**src/rtl/uart_emitter_fifo.sv**
```systemverilog
// uart_emitter_fifo: byte FIFO draining into an 8N1 serial emitter.
// Optional build macro UART_EMITTER_FIFO_LEVEL_EN adds o_level (registered occupancy).
//
// Emitter states:
//   state    | meaning
//   ---------+---------------------------------------------------------
//   ST_IDLE  | line held high, waiting for a byte in the FIFO
//   ST_FRAME | shifting start, eight data (LSB first) and stop bits
//
// bit_idx_q walks 0 (start), 1..8 (data), 9 (stop); each bit lasts DIV cycles.
module uart_emitter_fifo #(
   parameter int clk_freq_hz = 100000000,
   parameter int baud_rate   = 1000000,
   parameter int DEPTH       = 16
) (
   input  logic       i_clk,
   input  logic       i_rst,
   input  logic [7:0] i_data,
   input  logic       i_valid,
   output logic       o_full,
   output logic       o_empty,
   output logic       o_busy,
   output logic       o_uart_tx
`ifdef UART_EMITTER_FIFO_LEVEL_EN
   ,
   output logic [$clog2(DEPTH):0] o_level
`endif
);

   localparam int DIV = clk_freq_hz / baud_rate;
   localparam int AW  = (DEPTH > 1) ? $clog2(DEPTH) : 1;
   localparam int CW  = $clog2(DEPTH) + 1;
   localparam int BW  = (DIV > 1) ? $clog2(DIV) : 1;
   localparam logic [BW-1:0] BAUD_RELOAD = BW'(DIV - 1);
   localparam logic [CW-1:0] COUNT_FULL  = CW'(DEPTH);

   typedef enum logic {
      ST_IDLE,
      ST_FRAME
   } state_t;

   state_t          state_q, state_d;
   logic [7:0]      mem_q [DEPTH];
   logic [AW-1:0]   wr_ptr_q, wr_ptr_d;
   logic [AW-1:0]   rd_ptr_q, rd_ptr_d;
   logic [CW-1:0]   count_q, count_d;
   logic            full_q, full_d;
   logic            empty_q, empty_d;
   logic [7:0]      shift_q, shift_d;
   logic [3:0]      bit_idx_q, bit_idx_d;
   logic [BW-1:0]   baud_q, baud_d;
   logic            tx_q, tx_d;
   logic            push;
   logic            pop;
   logic            bit_end;

   // Next-state logic for FIFO bookkeeping and the emitter FSM.
   always_comb begin
      state_d   = state_q;
      wr_ptr_d  = wr_ptr_q;
      rd_ptr_d  = rd_ptr_q;
      count_d   = count_q;
      shift_d   = shift_q;
      bit_idx_d = bit_idx_q;
      baud_d    = baud_q;
      tx_d      = tx_q;

      // Acceptance uses the registered full flag, so a pop in the same
      // cycle never rescues a write that arrives while full.
      push    = i_valid && !full_q && !i_rst;
      bit_end = (state_q == ST_FRAME) && (baud_q == '0);
      // Loading on the final stop-bit cycle gives gapless back-to-back frames.
      pop     = !empty_q && ((state_q == ST_IDLE) || (bit_end && (bit_idx_q == 4'd9)));

      if (push) begin
         wr_ptr_d = wr_ptr_q + 1'b1;
      end
      if (pop) begin
         rd_ptr_d = rd_ptr_q + 1'b1;
      end

      case ({push, pop})
         2'b10:   count_d = count_q + 1'b1;
         2'b01:   count_d = count_q - 1'b1;
         default: count_d = count_q;
      endcase
      full_d  = (count_d == COUNT_FULL);
      empty_d = (count_d == '0);

      if (pop) begin
         state_d   = ST_FRAME;
         shift_d   = mem_q[rd_ptr_q];
         bit_idx_d = 4'd0;
         baud_d    = BAUD_RELOAD;
         tx_d      = 1'b0;
      end else if (bit_end) begin
         baud_d = BAUD_RELOAD;
         if (bit_idx_q == 4'd9) begin
            state_d = ST_IDLE;
            tx_d    = 1'b1;
         end else begin
            bit_idx_d = bit_idx_q + 4'd1;
            if (bit_idx_q == 4'd8) begin
               tx_d = 1'b1;
            end else begin
               tx_d    = shift_q[0];
               shift_d = {1'b0, shift_q[7:1]};
            end
         end
      end else if (state_q == ST_FRAME) begin
         baud_d = baud_q - 1'b1;
      end
   end

   // State and control registers with synchronous reset; reset aborts any frame.
   always_ff @(posedge i_clk) begin
      if (i_rst) begin
         state_q   <= ST_IDLE;
         wr_ptr_q  <= '0;
         rd_ptr_q  <= '0;
         count_q   <= '0;
         full_q    <= 1'b0;
         empty_q   <= 1'b1;
         shift_q   <= '0;
         bit_idx_q <= '0;
         baud_q    <= '0;
         tx_q      <= 1'b1;
      end else begin
         state_q   <= state_d;
         wr_ptr_q  <= wr_ptr_d;
         rd_ptr_q  <= rd_ptr_d;
         count_q   <= count_d;
         full_q    <= full_d;
         empty_q   <= empty_d;
         shift_q   <= shift_d;
         bit_idx_q <= bit_idx_d;
         baud_q    <= baud_d;
         tx_q      <= tx_d;
      end
   end

   // FIFO storage; contents need no reset since the pointers gate every read.
   always_ff @(posedge i_clk) begin
      if (push) begin
         mem_q[wr_ptr_q] <= i_data;
      end
   end

   assign o_full    = full_q;
   assign o_empty   = empty_q;
   assign o_busy    = (state_q == ST_FRAME);
   assign o_uart_tx = tx_q;
`ifdef UART_EMITTER_FIFO_LEVEL_EN
   assign o_level   = count_q;
`endif

endmodule

```
**config.mk**
```make
export PLATFORM = asap7
export DESIGN_NAME = uart_emitter_fifo
export DESIGN_NICKNAME = d
export VERILOG_FILES = /design/src/rtl/uart_emitter_fifo.sv
export SDC_FILE = /design/constraint.sdc
export NUM_CORES = 1
export LEC_CHECK = 0
export ABC_AREA = 1
export BUFFER_PORTS_ARGS = -buffer_cell BUFx4_ASAP7_75t_R
export CAP_MARGIN = 20
export CORE_UTILIZATION = 59
export CORNER = WC
export DETAILED_ROUTE_END_ITERATION = 8
export PLACE_DENSITY = 0.78
export SKIP_CTS_REPAIR_TIMING = 1
export SLEW_MARGIN = 20
export SYNTH_ARGS = -nofsm -noshare
export SYNTH_HDL_FRONTEND = slang
export SYNTH_SLANG_ARGS = --single-unit
```
**constraint.sdc**
```tcl
# times in ps, capacitances in fF
create_clock -name i_clk -period 590 [get_ports i_clk]
set_input_delay 29.5 -clock i_clk [delete_from_list [all_inputs] [get_ports i_clk]]
set_output_delay 29.5 -clock i_clk [all_outputs]
set_load 2 [all_outputs]
```
==> metrics.txt, run 1 <==
# TYPE chip_impl_metric gauge
chip_impl_info{name="worst-setup-path-type",value="reg -> reg"} 1
chip_impl_metric{name="cts.path.max_buffers",unit=""} 2
chip_impl_metric{name="maxCapViolations",unit=""} 0
chip_impl_metric{name="period_needed",unit="ps"} 572
chip_impl_metric{name="place.gp.congestion",unit=""} 0.565
chip_impl_metric{name="std_cell_rows",unit=""} 51
chip_impl_metric{name="m3_length",unit="µm"} 1100
chip_impl_metric{name="areaGrowthSynthToFinish",unit="%"} 7.12
chip_impl_metric{name="seq_cells_post_synth",unit=""} 168
chip_impl_metric{name="fmax",unit="GHz"} 1.75
chip_impl_metric{name="arrival",unit="ps"} 684
chip_impl_metric{name="final-hold-violation-count",unit=""} 0
chip_impl_metric{name="clkSlewWorstSetupHoldPaths",unit="ps"} 26
chip_impl_info{name="critical_path.startpoint_type",value="flop"} 1
chip_impl_metric{name="place_hpwl",unit="µm"} 1430
chip_impl_metric{name="fp.coreArea",unit="µm²"} 191
chip_impl_metric{name="synth_sequential_area_ratio",unit="%"} 42.9
chip_impl_metric{name="num-fill-cells",unit=""} 920
chip_impl_metric{name="yosysUniqueCellTypes",unit=""} 30
chip_impl_metric{name="detail_route.vias_per_cell",unit=""} 7.55
chip_impl_metric{name="grt_pass1_vias",unit=""} 6922
chip_impl_metric{name="die_area",unit="µm²"} 253
chip_impl_metric{name="critical_path.n_buffers_inverters",unit=""} 2
chip_impl_metric{name="syn_area_per_cell",unit="µm²"} 0.127
chip_impl_info{name="commonest_cells_after_routing_fill_and_taps_aside",value="199 x AO21x1_ASAP7_75t_R, 166 x DFFHQNx1_ASAP7_75t_R, 108 x NAND2x1_ASAP7_75t_R"} 1
chip_impl_metric{name="finish.utilization",unit="%"} 64.1
chip_impl_metric{name="m4WireLength",unit="µm"} 229
chip_impl_metric{name="p_leak",unit="nW"} 1540
chip_impl_metric{name="drt-total-wl",unit="µm"} 2180
chip_impl_metric{name="slew_headroom",unit="%"} 23.0
chip_impl_info{name="timing.critical_path.from",value="o_busy"} 1
chip_impl_metric{name="worst-endpoint-required",unit="ps"} 702
chip_impl_info{name="regToRegStartpoint",value="o_busy"} 1
chip_impl_info{name="mostFrequentLayoutCell",value="AO21x1_ASAP7_75t_R"} 1
chip_impl_info{name="min-delay-start",value="i_valid"} 1
chip_impl_metric{name="drtIter0Drc",unit=""} 182
chip_impl_metric{name="grt_usage",unit="%"} 10.6
chip_impl_metric{name="synth_fp_nets",unit=""} 913
chip_impl_metric{name="timing.clock.skew",unit="ps"} 9.23
chip_impl_metric{name="max_slew.worst_pin.slew",unit="ps"} 246
chip_impl_metric{name="setup-violations-final",unit=""} 0
chip_impl_metric{name="routedWlPerCell",unit="µm"} 2.15
chip_impl_metric{name="start_util",unit="%"} 59.8
chip_impl_metric{name="ys.warnings.count",unit=""} 1
chip_impl_info{name="worst_path_dominant_cell_family",value="simple AND/OR/NAND/NOR gates"} 1
chip_impl_metric{name="antennaDiodeCount",unit=""} 0
chip_impl_info{name="top_signal_layer_used",value="M5"} 1
chip_impl_metric{name="htree_levels",unit=""} 4
chip_impl_metric{name="fin_nets",unit=""} 912
chip_impl_info{name="crit_chain",value="INVx5 > NAND2x2 > NOR2x1 > NAND2x2 > OAI21x1 > NAND2x2 > NOR2x2 > FAx1 > INVx1 > NAND2x1 > OAI21x1 > NOR2x1 > NAND3x2 > OAI21x1"} 1
chip_impl_metric{name="first_pass_grt_wire_length",unit="µm"} 3410
chip_impl_metric{name="worstSkewPairLatency",unit="ps"} 127
chip_impl_metric{name="post-layout-total-power",unit="mW"} 0.965
chip_impl_metric{name="drt.antenna.violating_nets",unit=""} 0
chip_impl_metric{name="report.final.slew_viol_count",unit=""} 0
chip_impl_metric{name="grt_start_max_net_pins",unit=""} 59
chip_impl_metric{name="critPathMaxFanout",unit=""} 5
chip_impl_metric{name="ir_worst_vdd",unit="V"} 0.00251
chip_impl_info{name="clock_tree_from_tritoncts",value="built"} 1
chip_impl_metric{name="detail_route.drc_violations",unit=""} 0
chip_impl_metric{name="detailedRoute.firstPassIterationCount",unit=""} 4
chip_impl_metric{name="syn_inst",unit=""} 901
chip_impl_info{name="cts.root.buffer_cell",value="BUFx4_ASAP7_75t_R"} 1
chip_impl_metric{name="post_synth_instance_area",unit="µm²"} 114
chip_impl_metric{name="cts-buffers-inserted",unit=""} 17
chip_impl_info{name="outcome",value="finished clean"} 1
chip_impl_metric{name="pre_cts_ws",unit="ps"} 10.7
chip_impl_metric{name="layout-drive-gt1-share",unit="%"} 26.3
chip_impl_metric{name="routed-via-count",unit=""} 7667
chip_impl_metric{name="dieHeight",unit="µm"} 15.9
chip_impl_metric{name="final-seq-area",unit="µm²"} 49.0
chip_impl_metric{name="gr-total-overflow",unit=""} 0
chip_impl_info{name="worstSetupEndpointType",value="flop"} 1
chip_impl_metric{name="die_x",unit="µm"} 15.9
chip_impl_info{name="min_path_type",value="in -> reg"} 1
chip_impl_metric{name="cp_slowest_stage_delay",unit="ps"} 105
chip_impl_metric{name="wl_m2",unit="µm"} 828
chip_impl_metric{name="power.density",unit="nW/µm²"} 7880
chip_impl_metric{name="area_taken_by_multi_input_logic_gates",unit="µm²"} 58.0
chip_impl_metric{name="clock-sinks",unit=""} 168
chip_impl_metric{name="timing.final.crit_share",unit="%"} 97.0
chip_impl_metric{name="portBuffers",unit=""} 14
chip_impl_metric{name="top_level_ports",unit=""} 15
chip_impl_metric{name="final.setup.worst_slack",unit="ps"} 17.9
chip_impl_info{name="slowest_stage",value="DFFHQNx1_ASAP7_75t_R"} 1
-- path summary, 6_finish.rpt --
check / end / slack [ps] / cells after the start
worst max-delay path: o_empty / 18 / 14
worst min-delay path: wr_ptr_q[0] / 9 / 5
worst max register to register: o_empty / 18 / 14
worst min register to register: mem_q[11][2] / 97 / 2
-- registers in the layout (all words and copies together), names as in the netlist, named ones only --
signal     count
o_uart_tx      1
o_busy         1
bit_idx_q      4
shift_q        8
mem_q        128
wr_ptr_q       4
o_full         1
o_empty        1
baud_q         7
rd_ptr_q       4
count_q        5
-- layer usage --
metal | GRT usage [%] | vias to the layer above
M1 | - | 3005
M2 | 25.0 | 4180
M3 | 22.1 | 451
M4 | 2.54 | 31
M5 | 1.85 | 0
M6 | 0 | 0
M7 | 0 | -
-- logic make-up (layout without fill, tap and decap cells) --
logic type      Yosys count  in the layout  synth area share (%)
compound gates          342            342                  28.7
xor+xnor                  6              6                 0.854
fa+ha+maj                 1              1                 0.179
buf+inv                 119            131                  6.40
flops                   168            168                  42.9
simple gates            265            265                  21.1
-- stage by stage --
step	hold slack, ps	cells	TNS, ps	instance area [µm²]
4_1_cts	-55.0	993	0	121
3_5_place_dp	81.2	961	0	115
3_3_place_gp	81.0	961	0	115
2_1_floorplan	42.2	901	0	114
6_report	8.52	1015	0	122
5_1_grt	1.89	1015	-0.758	122
-- worst register-to-register path: stages, from the launching register on --
cell	delay, ps
DFFHQNx1_ASAP7_75t_R	105
INVx5_ASAP7_75t_R	28
NAND2x2_ASAP7_75t_R	23
NOR2x1_ASAP7_75t_R	27
NAND2x2_ASAP7_75t_R	26
OAI21x1_ASAP7_75t_R	33
NAND2x2_ASAP7_75t_R	32
NOR2x2_ASAP7_75t_R	30
FAx1_ASAP7_75t_R	102
INVx1_ASAP7_75t_R	27
NAND2x1_ASAP7_75t_R	20
OAI21x1_ASAP7_75t_R	19
NOR2x1_ASAP7_75t_R	30
NAND3x2_ASAP7_75t_R	37
OAI21x1_ASAP7_75t_R	19
-- report_power, final --
group          internal [mW]  switching [mW]
registers              0.357          0.0372
clock network          0.116           0.110
logic                  0.172           0.173
-- cell usage after synthesis --
cell type | n | share of area [%]
OA21x2_ASAP7_75t_R | 103 | 9.2
NOR2x1_ASAP7_75t_R | 71 | 5.4
OA211x2_ASAP7_75t_R | 4 | 0.41
NOR2x2_ASAP7_75t_R | 2 | 0.26
DFFHQNx1_ASAP7_75t_R | 168 | 43
NAND2x1_ASAP7_75t_R | 108 | 8.3
OR3x1_ASAP7_75t_R | 20 | 1.5
INVx1_ASAP7_75t_R | 46 | 1.8
FAx1_ASAP7_75t_R | 1 | 0.18
OAI21x1_ASAP7_75t_R | 9 | 0.92
NAND3x1_ASAP7_75t_R | 2 | 0.28
AND5x1_ASAP7_75t_R | 2 | 0.20
NOR3x1_ASAP7_75t_R | 2 | 0.28
OR5x1_ASAP7_75t_R | 1 | 0.10
OR2x2_ASAP7_75t_R | 1 | 0.077
AND4x1_ASAP7_75t_R | 1 | 0.089
INVx5_ASAP7_75t_R | 1 | 0.089
AOI21x1_ASAP7_75t_R | 20 | 2.0
AND3x1_ASAP7_75t_R | 26 | 2.0
BUFx2_ASAP7_75t_R | 67 | 4.3
OA22x2_ASAP7_75t_R | 6 | 0.77
AND2x2_ASAP7_75t_R | 25 | 1.9
NAND2x2_ASAP7_75t_R | 3 | 0.38
NAND3x2_ASAP7_75t_R | 1 | 0.26
INVx2_ASAP7_75t_R | 4 | 0.20
AO21x1_ASAP7_75t_R | 199 | 15
AO32x1_ASAP7_75t_R | 1 | 0.10
XOR2x1_ASAP7_75t_R | 1 | 0.15
XOR2x2_ASAP7_75t_R | 5 | 0.70
BUFx3_ASAP7_75t_R | 1 | 0.077
-- area by class of cell --
cell class              instances  area share (%)
clock buffers                  19            3.08
clock inverters                13            1.77
inverters                      51            1.94
multi-input cells             614            47.4
flip-flops and latches        168            40.0
well taps                     102            2.43
repair buffers                 48            3.36
No activity file was read; power rests on OpenSTA's default activity.
==> run 2, diff against run 1 <==
BUFFER_PORTS_ARGS = -buffer_cell BUFx2_ASAP7_75t_R   (was -buffer_cell BUFx4_ASAP7_75t_R)
==> run 2 against run 1 <==
First-iteration DRC count down 3.8%; critical path depth down 1; clock power up 12%; routed wire length down 4.1%; via count down 2.2%; die area unchanged; sequential power about the same; hold slack worse by 4.5 ps.
==> metrics.txt, run 2 (synthesized netlist as in run 1, its figures left out) <==
# TYPE chip_impl_metric gauge
chip_impl_info{name="outcome",value="finished clean"} 1
chip_impl_metric{name="htree_levels",unit=""} 4
chip_impl_metric{name="grt_start_max_net_pins",unit=""} 50
chip_impl_metric{name="grt_pass1_vias",unit=""} 6797
chip_impl_metric{name="placed_cell_area",unit="µm²"} 114
chip_impl_metric{name="largest_register_ff_count",unit=""} 128
chip_impl_metric{name="antennaDiodeCount",unit=""} 0
chip_impl_metric{name="worstSkewPairLatency",unit="ps"} 124
chip_impl_metric{name="gr-total-overflow",unit=""} 0
chip_impl_metric{name="detailedRoute.firstPassIterationCount",unit=""} 4
chip_impl_info{name="mostFrequentLayoutCell",value="AO21x1_ASAP7_75t_R"} 1
chip_impl_metric{name="layout-drive-gt1-share",unit="%"} 25.2
chip_impl_metric{name="portBuffers",unit=""} 14
chip_impl_metric{name="clock-sinks",unit=""} 168
chip_impl_metric{name="drtIter0Drc",unit=""} 175
chip_impl_metric{name="dieHeight",unit="µm"} 15.9
chip_impl_metric{name="maxCapViolations",unit=""} 0
chip_impl_metric{name="final_cell_area",unit="µm²"} 121
chip_impl_info{name="cts.root.buffer_cell",value="BUFx4_ASAP7_75t_R"} 1
chip_impl_metric{name="clkSlewWorstSetupHoldPaths",unit="ps"} 25
chip_impl_metric{name="setup-violations-final",unit=""} 0
chip_impl_metric{name="slew_headroom",unit="%"} 22.9
chip_impl_metric{name="cts.path.max_buffers",unit=""} 2
chip_impl_metric{name="period_needed",unit="ps"} 568
chip_impl_metric{name="place.gp.congestion",unit=""} 0.577
chip_impl_metric{name="detail_route.vias_per_cell",unit=""} 7.48
chip_impl_info{name="clock_tree_from_tritoncts",value="built"} 1
chip_impl_metric{name="routedWlPerCell",unit="µm"} 2.09
chip_impl_metric{name="die_area",unit="µm²"} 253
chip_impl_metric{name="die_x",unit="µm"} 15.9
chip_impl_info{name="critical_path.startpoint_type",value="flop"} 1
chip_impl_metric{name="finish.utilization",unit="%"} 63.4
chip_impl_info{name="worstSetupEndpointType",value="flop"} 1
chip_impl_info{name="commonest_cells_after_routing_fill_and_taps_aside",value="199 x AO21x1_ASAP7_75t_R, 166 x DFFHQNx1_ASAP7_75t_R, 108 x NAND2x1_ASAP7_75t_R"} 1
chip_impl_metric{name="drt.antenna.violating_nets",unit=""} 0
chip_impl_metric{name="arrival",unit="ps"} 664
chip_impl_metric{name="top_level_ports",unit=""} 15
chip_impl_metric{name="critPathMaxFanout",unit=""} 17
chip_impl_metric{name="detail_route.drc_violations",unit=""} 0
chip_impl_metric{name="max_slew.worst_pin.slew",unit="ps"} 247
chip_impl_metric{name="power.density",unit="nW/µm²"} 8140
chip_impl_metric{name="drt-total-wl",unit="µm"} 2090
chip_impl_metric{name="first_pass_grt_wire_length",unit="µm"} 3370
chip_impl_metric{name="p_leak",unit="nW"} 1540
chip_impl_metric{name="std_cell_rows",unit=""} 51
chip_impl_metric{name="fin_nets",unit=""} 902
chip_impl_info{name="regMostFlops",value="mem_q"} 1
chip_impl_info{name="top_regs",value="mem_q x128, shift_q x8, baud_q x7"} 1
chip_impl_metric{name="post-layout-total-power",unit="mW"} 0.986
chip_impl_info{name="worst-setup-path-type",value="reg -> reg"} 1
chip_impl_info{name="min_path_type",value="in -> reg"} 1
chip_impl_metric{name="ir_worst_vdd",unit="V"} 0.00298
chip_impl_metric{name="routed-via-count",unit=""} 7495
chip_impl_metric{name="report.final.slew_viol_count",unit=""} 0
chip_impl_metric{name="fp.coreArea",unit="µm²"} 191
chip_impl_metric{name="areaGrowthSynthToFinish",unit="%"} 5.93
chip_impl_metric{name="final-hold-violation-count",unit=""} 0
chip_impl_metric{name="hold_slack",unit="ps"} 4.02
chip_impl_metric{name="cts-buffers-inserted",unit=""} 17
chip_impl_metric{name="grt_usage",unit="%"} 10.5
chip_impl_metric{name="start_util",unit="%"} 59.8
chip_impl_metric{name="num-fill-cells",unit=""} 911
chip_impl_metric{name="place_hpwl",unit="µm"} 1390
chip_impl_metric{name="worst-endpoint-required",unit="ps"} 687
chip_impl_metric{name="fmax",unit="GHz"} 1.76
chip_impl_metric{name="timing.final.crit_share",unit="%"} 96.2
chip_impl_metric{name="timing.clock.skew",unit="ps"} 8.91
## run 2: changes by cell type in the layout (fill, tap and decap cells not counted), moves of 3 or more
cell                delta
INVx5_ASAP7_75t_R      -3
BUFx2_ASAP7_75t_R      +6
BUFx10_ASAP7_75t_R     +4
BUFx4_ASAP7_75t_R     -14
## run 2: per-layer routing
layer	global-route usage, %	wire, µm	vias to the layer above
M1	-	-	2983
M2	24.6	825	4113
M3	21.9	1060	370
M4	2.41	174	29
M5	1.95	26	0
M6	0	0	0
M7	0	0	-
## run 2: stage by stage
stage | std cells | setup slack [ps] | TNS [ps]
after floorplan | 901 | 24.0 | 0
after global placement | 961 | 25.0 | 0
after detailed placement | 961 | 10.1 | 0
after CTS | 990 | 7.59 | 0
after global routing | 1002 | -0.688 | -0.688
final | 1002 | 22.3 | 0
## run 2: layout make-up
cell class	count	area (µm²)	area share (%)
Clock inverter	2	0.146	0.120
Timing Repair Buffer	38	2.86	2.36
Clock buffer	27	5.70	4.71
Inverter	51	2.38	1.96
Multi-Input combinational cell	614	58.0	47.9
Tap cell	102	2.97	2.46
Sequential cell	168	49.0	40.5
## run 2: worst paths after layout
check                endpoint        start  depth (start not counted)  slack (ps)
setup / recovery      o_empty       o_busy                         13          22
hold / removal    mem_q[1][7]    i_data[7]                          3           4
setup reg to reg      o_empty       o_busy                         13          22
hold reg to reg   mem_q[6][5]  mem_q[6][5]                          2          97
## run 2: report_power, final
part / internal [mW] / switching (mW) / leakage, nW / total [mW]
Combinational: 0.169 / 0.169 / 891 / 0.338
Clock: 0.159 / 0.0929 / 121 / 0.252
Sequential: 0.357 / 0.0387 / 524 / 0.396
## run 2: worst max-delay path: stages (launching register included)
cell                  delay, ps
DFFHQNx1_ASAP7_75t_R        102
INVx5_ASAP7_75t_R            26
NAND2x2_ASAP7_75t_R          23
NOR2x1_ASAP7_75t_R           28
NAND2x2_ASAP7_75t_R          25
OAI21x1_ASAP7_75t_R          34
NAND2x2_ASAP7_75t_R          32
BUFx3_ASAP7_75t_R            60
XOR2x2_ASAP7_75t_R           71
NAND2x1_ASAP7_75t_R          33
OAI21x1_ASAP7_75t_R          26
NOR2x1_ASAP7_75t_R           31
NAND3x2_ASAP7_75t_R          25
OAI21x1_ASAP7_75t_R          24
==> run 3, diff against run 2 <==
CORE_MARGIN = 0.75   (was unset)
==> run 3 against run 2 <==
Largest power group unchanged; critical path type unchanged; clock-buffer cell count is 5 lower; critical endpoint is now count_q[4]; non-clock buffer count is 10 higher; sequential power hardly changed; first-iteration DRC count is 10% higher.
==> metrics.txt, run 3 (synthesized netlist as in run 1, its figures left out) <==
# TYPE chip_impl_metric gauge
chip_impl_metric{name="final-hold-violation-count",unit=""} 0
chip_impl_metric{name="m3_length",unit="µm"} 1130
chip_impl_metric{name="fin_nets",unit=""} 912
chip_impl_metric{name="place.gp.congestion",unit=""} 0.564
chip_impl_metric{name="timing.clock.skew",unit="ps"} 8.58
chip_impl_metric{name="fmax",unit="GHz"} 1.76
chip_impl_metric{name="top_level_ports",unit=""} 15
chip_impl_metric{name="report.final.slew_viol_count",unit=""} 0
chip_impl_metric{name="htree_levels",unit=""} 4
chip_impl_metric{name="maxCapViolations",unit=""} 0
chip_impl_metric{name="finish.utilization",unit="%"} 63.3
chip_impl_metric{name="period_needed",unit="ps"} 569
chip_impl_metric{name="gr-total-overflow",unit=""} 0
chip_impl_info{name="top_regs",value="mem_q x128, shift_q x8, baud_q x7"} 1
chip_impl_metric{name="fp.coreArea",unit="µm²"} 191
chip_impl_metric{name="slew_headroom",unit="%"} 26.5
chip_impl_metric{name="dieHeight",unit="µm"} 15.4
chip_impl_metric{name="drt-total-wl",unit="µm"} 2190
chip_impl_metric{name="wl_m2",unit="µm"} 824
chip_impl_metric{name="final_cell_area",unit="µm²"} 121
chip_impl_metric{name="clkSlewWorstSetupHoldPaths",unit="ps"} 24
chip_impl_metric{name="m4WireLength",unit="µm"} 201
chip_impl_metric{name="antennaDiodeCount",unit=""} 0
chip_impl_metric{name="detailedRoute.firstPassIterationCount",unit=""} 3
chip_impl_metric{name="grt_start_max_net_pins",unit=""} 59
chip_impl_metric{name="portBuffers",unit=""} 14
chip_impl_metric{name="routedWlPerCell",unit="µm"} 2.16
chip_impl_info{name="worstSetupEndpointType",value="flop"} 1
chip_impl_metric{name="worst-endpoint-required",unit="ps"} 689
chip_impl_metric{name="drt.antenna.violating_nets",unit=""} 0
chip_impl_metric{name="detail_route.vias_per_cell",unit=""} 7.60
chip_impl_metric{name="die_x",unit="µm"} 15.4
chip_impl_metric{name="cts-buffers-inserted",unit=""} 17
chip_impl_info{name="mostFrequentLayoutCell",value="AO21x1_ASAP7_75t_R"} 1
chip_impl_metric{name="grt_usage",unit="%"} 11.1
chip_impl_metric{name="detail_route.drc_violations",unit=""} 0
chip_impl_metric{name="cts.path.max_buffers",unit=""} 2
chip_impl_metric{name="die_area",unit="µm²"} 238
chip_impl_metric{name="first_pass_grt_wire_length",unit="µm"} 3410
chip_impl_metric{name="setup-violations-final",unit=""} 0
chip_impl_metric{name="clock-sinks",unit=""} 168
chip_impl_info{name="regMostFlops",value="mem_q"} 1
chip_impl_metric{name="std_cell_rows",unit=""} 51
chip_impl_metric{name="p_leak",unit="nW"} 1530
chip_impl_metric{name="placed_cell_area",unit="µm²"} 114
chip_impl_metric{name="fin_tns_setup",unit="ps"} 0
chip_impl_info{name="min_path_type",value="in -> reg"} 1
chip_impl_info{name="cts.root.buffer_cell",value="BUFx4_ASAP7_75t_R"} 1
chip_impl_info{name="outcome",value="finished clean"} 1
chip_impl_metric{name="start_util",unit="%"} 59.8
chip_impl_info{name="clock_tree_from_tritoncts",value="built"} 1
chip_impl_metric{name="worstSkewPairLatency",unit="ps"} 125
chip_impl_metric{name="layout-drive-gt1-share",unit="%"} 26.0
chip_impl_metric{name="place_hpwl",unit="µm"} 1400
chip_impl_info{name="critical_path.startpoint_type",value="flop"} 1
chip_impl_metric{name="timing.final.crit_share",unit="%"} 96.4
chip_impl_metric{name="final_cell_count_no_fill",unit=""} 1011
chip_impl_info{name="rsz_0062_raised_after_global_routing",value="no"} 1
chip_impl_metric{name="place.detailed.instances",unit=""} 962
chip_impl_metric{name="drtIter0Drc",unit=""} 193
chip_impl_metric{name="arrival",unit="ps"} 668
chip_impl_metric{name="largest_register_ff_count",unit=""} 128
chip_impl_metric{name="final.setup.worst_slack",unit="ps"} 21.1
chip_impl_metric{name="grt_pass1_vias",unit=""} 7059
chip_impl_metric{name="critPathMaxFanout",unit=""} 5
chip_impl_info{name="worst-setup-path-type",value="reg -> reg"} 1
chip_impl_metric{name="pre_cts_ws",unit="ps"} 9.41
chip_impl_metric{name="areaGrowthSynthToFinish",unit="%"} 5.87
chip_impl_metric{name="routed-via-count",unit=""} 7685
chip_impl_metric{name="ir_worst_vdd",unit="V"} 0.00281
chip_impl_metric{name="power.density",unit="nW/µm²"} 7950
chip_impl_info{name="commonest_cells_after_routing_fill_and_taps_aside",value="199 x AO21x1_ASAP7_75t_R, 166 x DFFHQNx1_ASAP7_75t_R, 108 x NAND2x1_ASAP7_75t_R"} 1
chip_impl_metric{name="max_slew.worst_pin.slew",unit="ps"} 235
run 3: cell types whose count changed in the layout (fill, tap and decap cells not counted), sizes merged:
cell  before  now
BUF       65   70
INV       53   57
run 3: path summary, 6_finish.rpt:
check / startpoint / to / slack [ps] / cells past startpoint
setup / recovery: o_busy / count_q[4] / 21 / 13
hold / removal: i_data[1] / mem_q[2][1] / 4 / 3
setup reg to reg: o_busy / count_q[4] / 21 / 13
hold reg to reg: mem_q[15][1] / mem_q[15][1] / 97 / 2
run 3: layout make-up:
class	instances	area [µm²]
clock buffers	22	4.51
well taps	102	2.97
fillers	931	70.1
inverters	51	2.38
multi-input cells	614	58.0
repair buffers	48	3.66
flip-flops and latches	168	49.0
clock inverters	6	0.467
run 3: per-layer routing:
layer / part of all wire (%) / vias up / GRT usage, %
M4: 9.2 / 33 / 2.59
M6: 0 / 0 / 0
M7: 0 / - / 0
M5: 1.3 / 0 / 2.13
M1: - / 3001 / -
M2: 38 / 4246 / 25.2
M3: 52 / 405 / 23.5
run 3: per-stage QoR:
stage	total power, mW	hold WS (ps)
after CTS	0.959	-27.1
after detailed placement	0.741	96.2
after global routing	0.991	-0.535
after floorplan	0.698	42.2
final	0.962	3.89
after global placement	0.736	96.0
run 3: report_power, final:
group | switching [mW] | total, mW | internal (mW)
clock | 0.0953 | 0.224 | 0.128
combinational | 0.173 | 0.343 | 0.170
sequential | 0.0376 | 0.395 | 0.357
run 3: critical path, cell delays in order (launching register included):
cell and delay [ps]:
DFFHQNx1_ASAP7_75t_R 102, INVx5_ASAP7_75t_R 26, NAND2x2_ASAP7_75t_R 22, NOR2x1_ASAP7_75t_R 27
NAND2x2_ASAP7_75t_R 26, OAI21x1_ASAP7_75t_R 33, NAND2x2_ASAP7_75t_R 32, NOR2x2_ASAP7_75t_R 30
FAx1_ASAP7_75t_R 64, AND4x2_ASAP7_75t_R 76, INVx1_ASAP7_75t_R 28, AOI21x1_ASAP7_75t_R 24
OAI21x1_ASAP7_75t_R 28, INVx1_ASAP7_75t_R 22
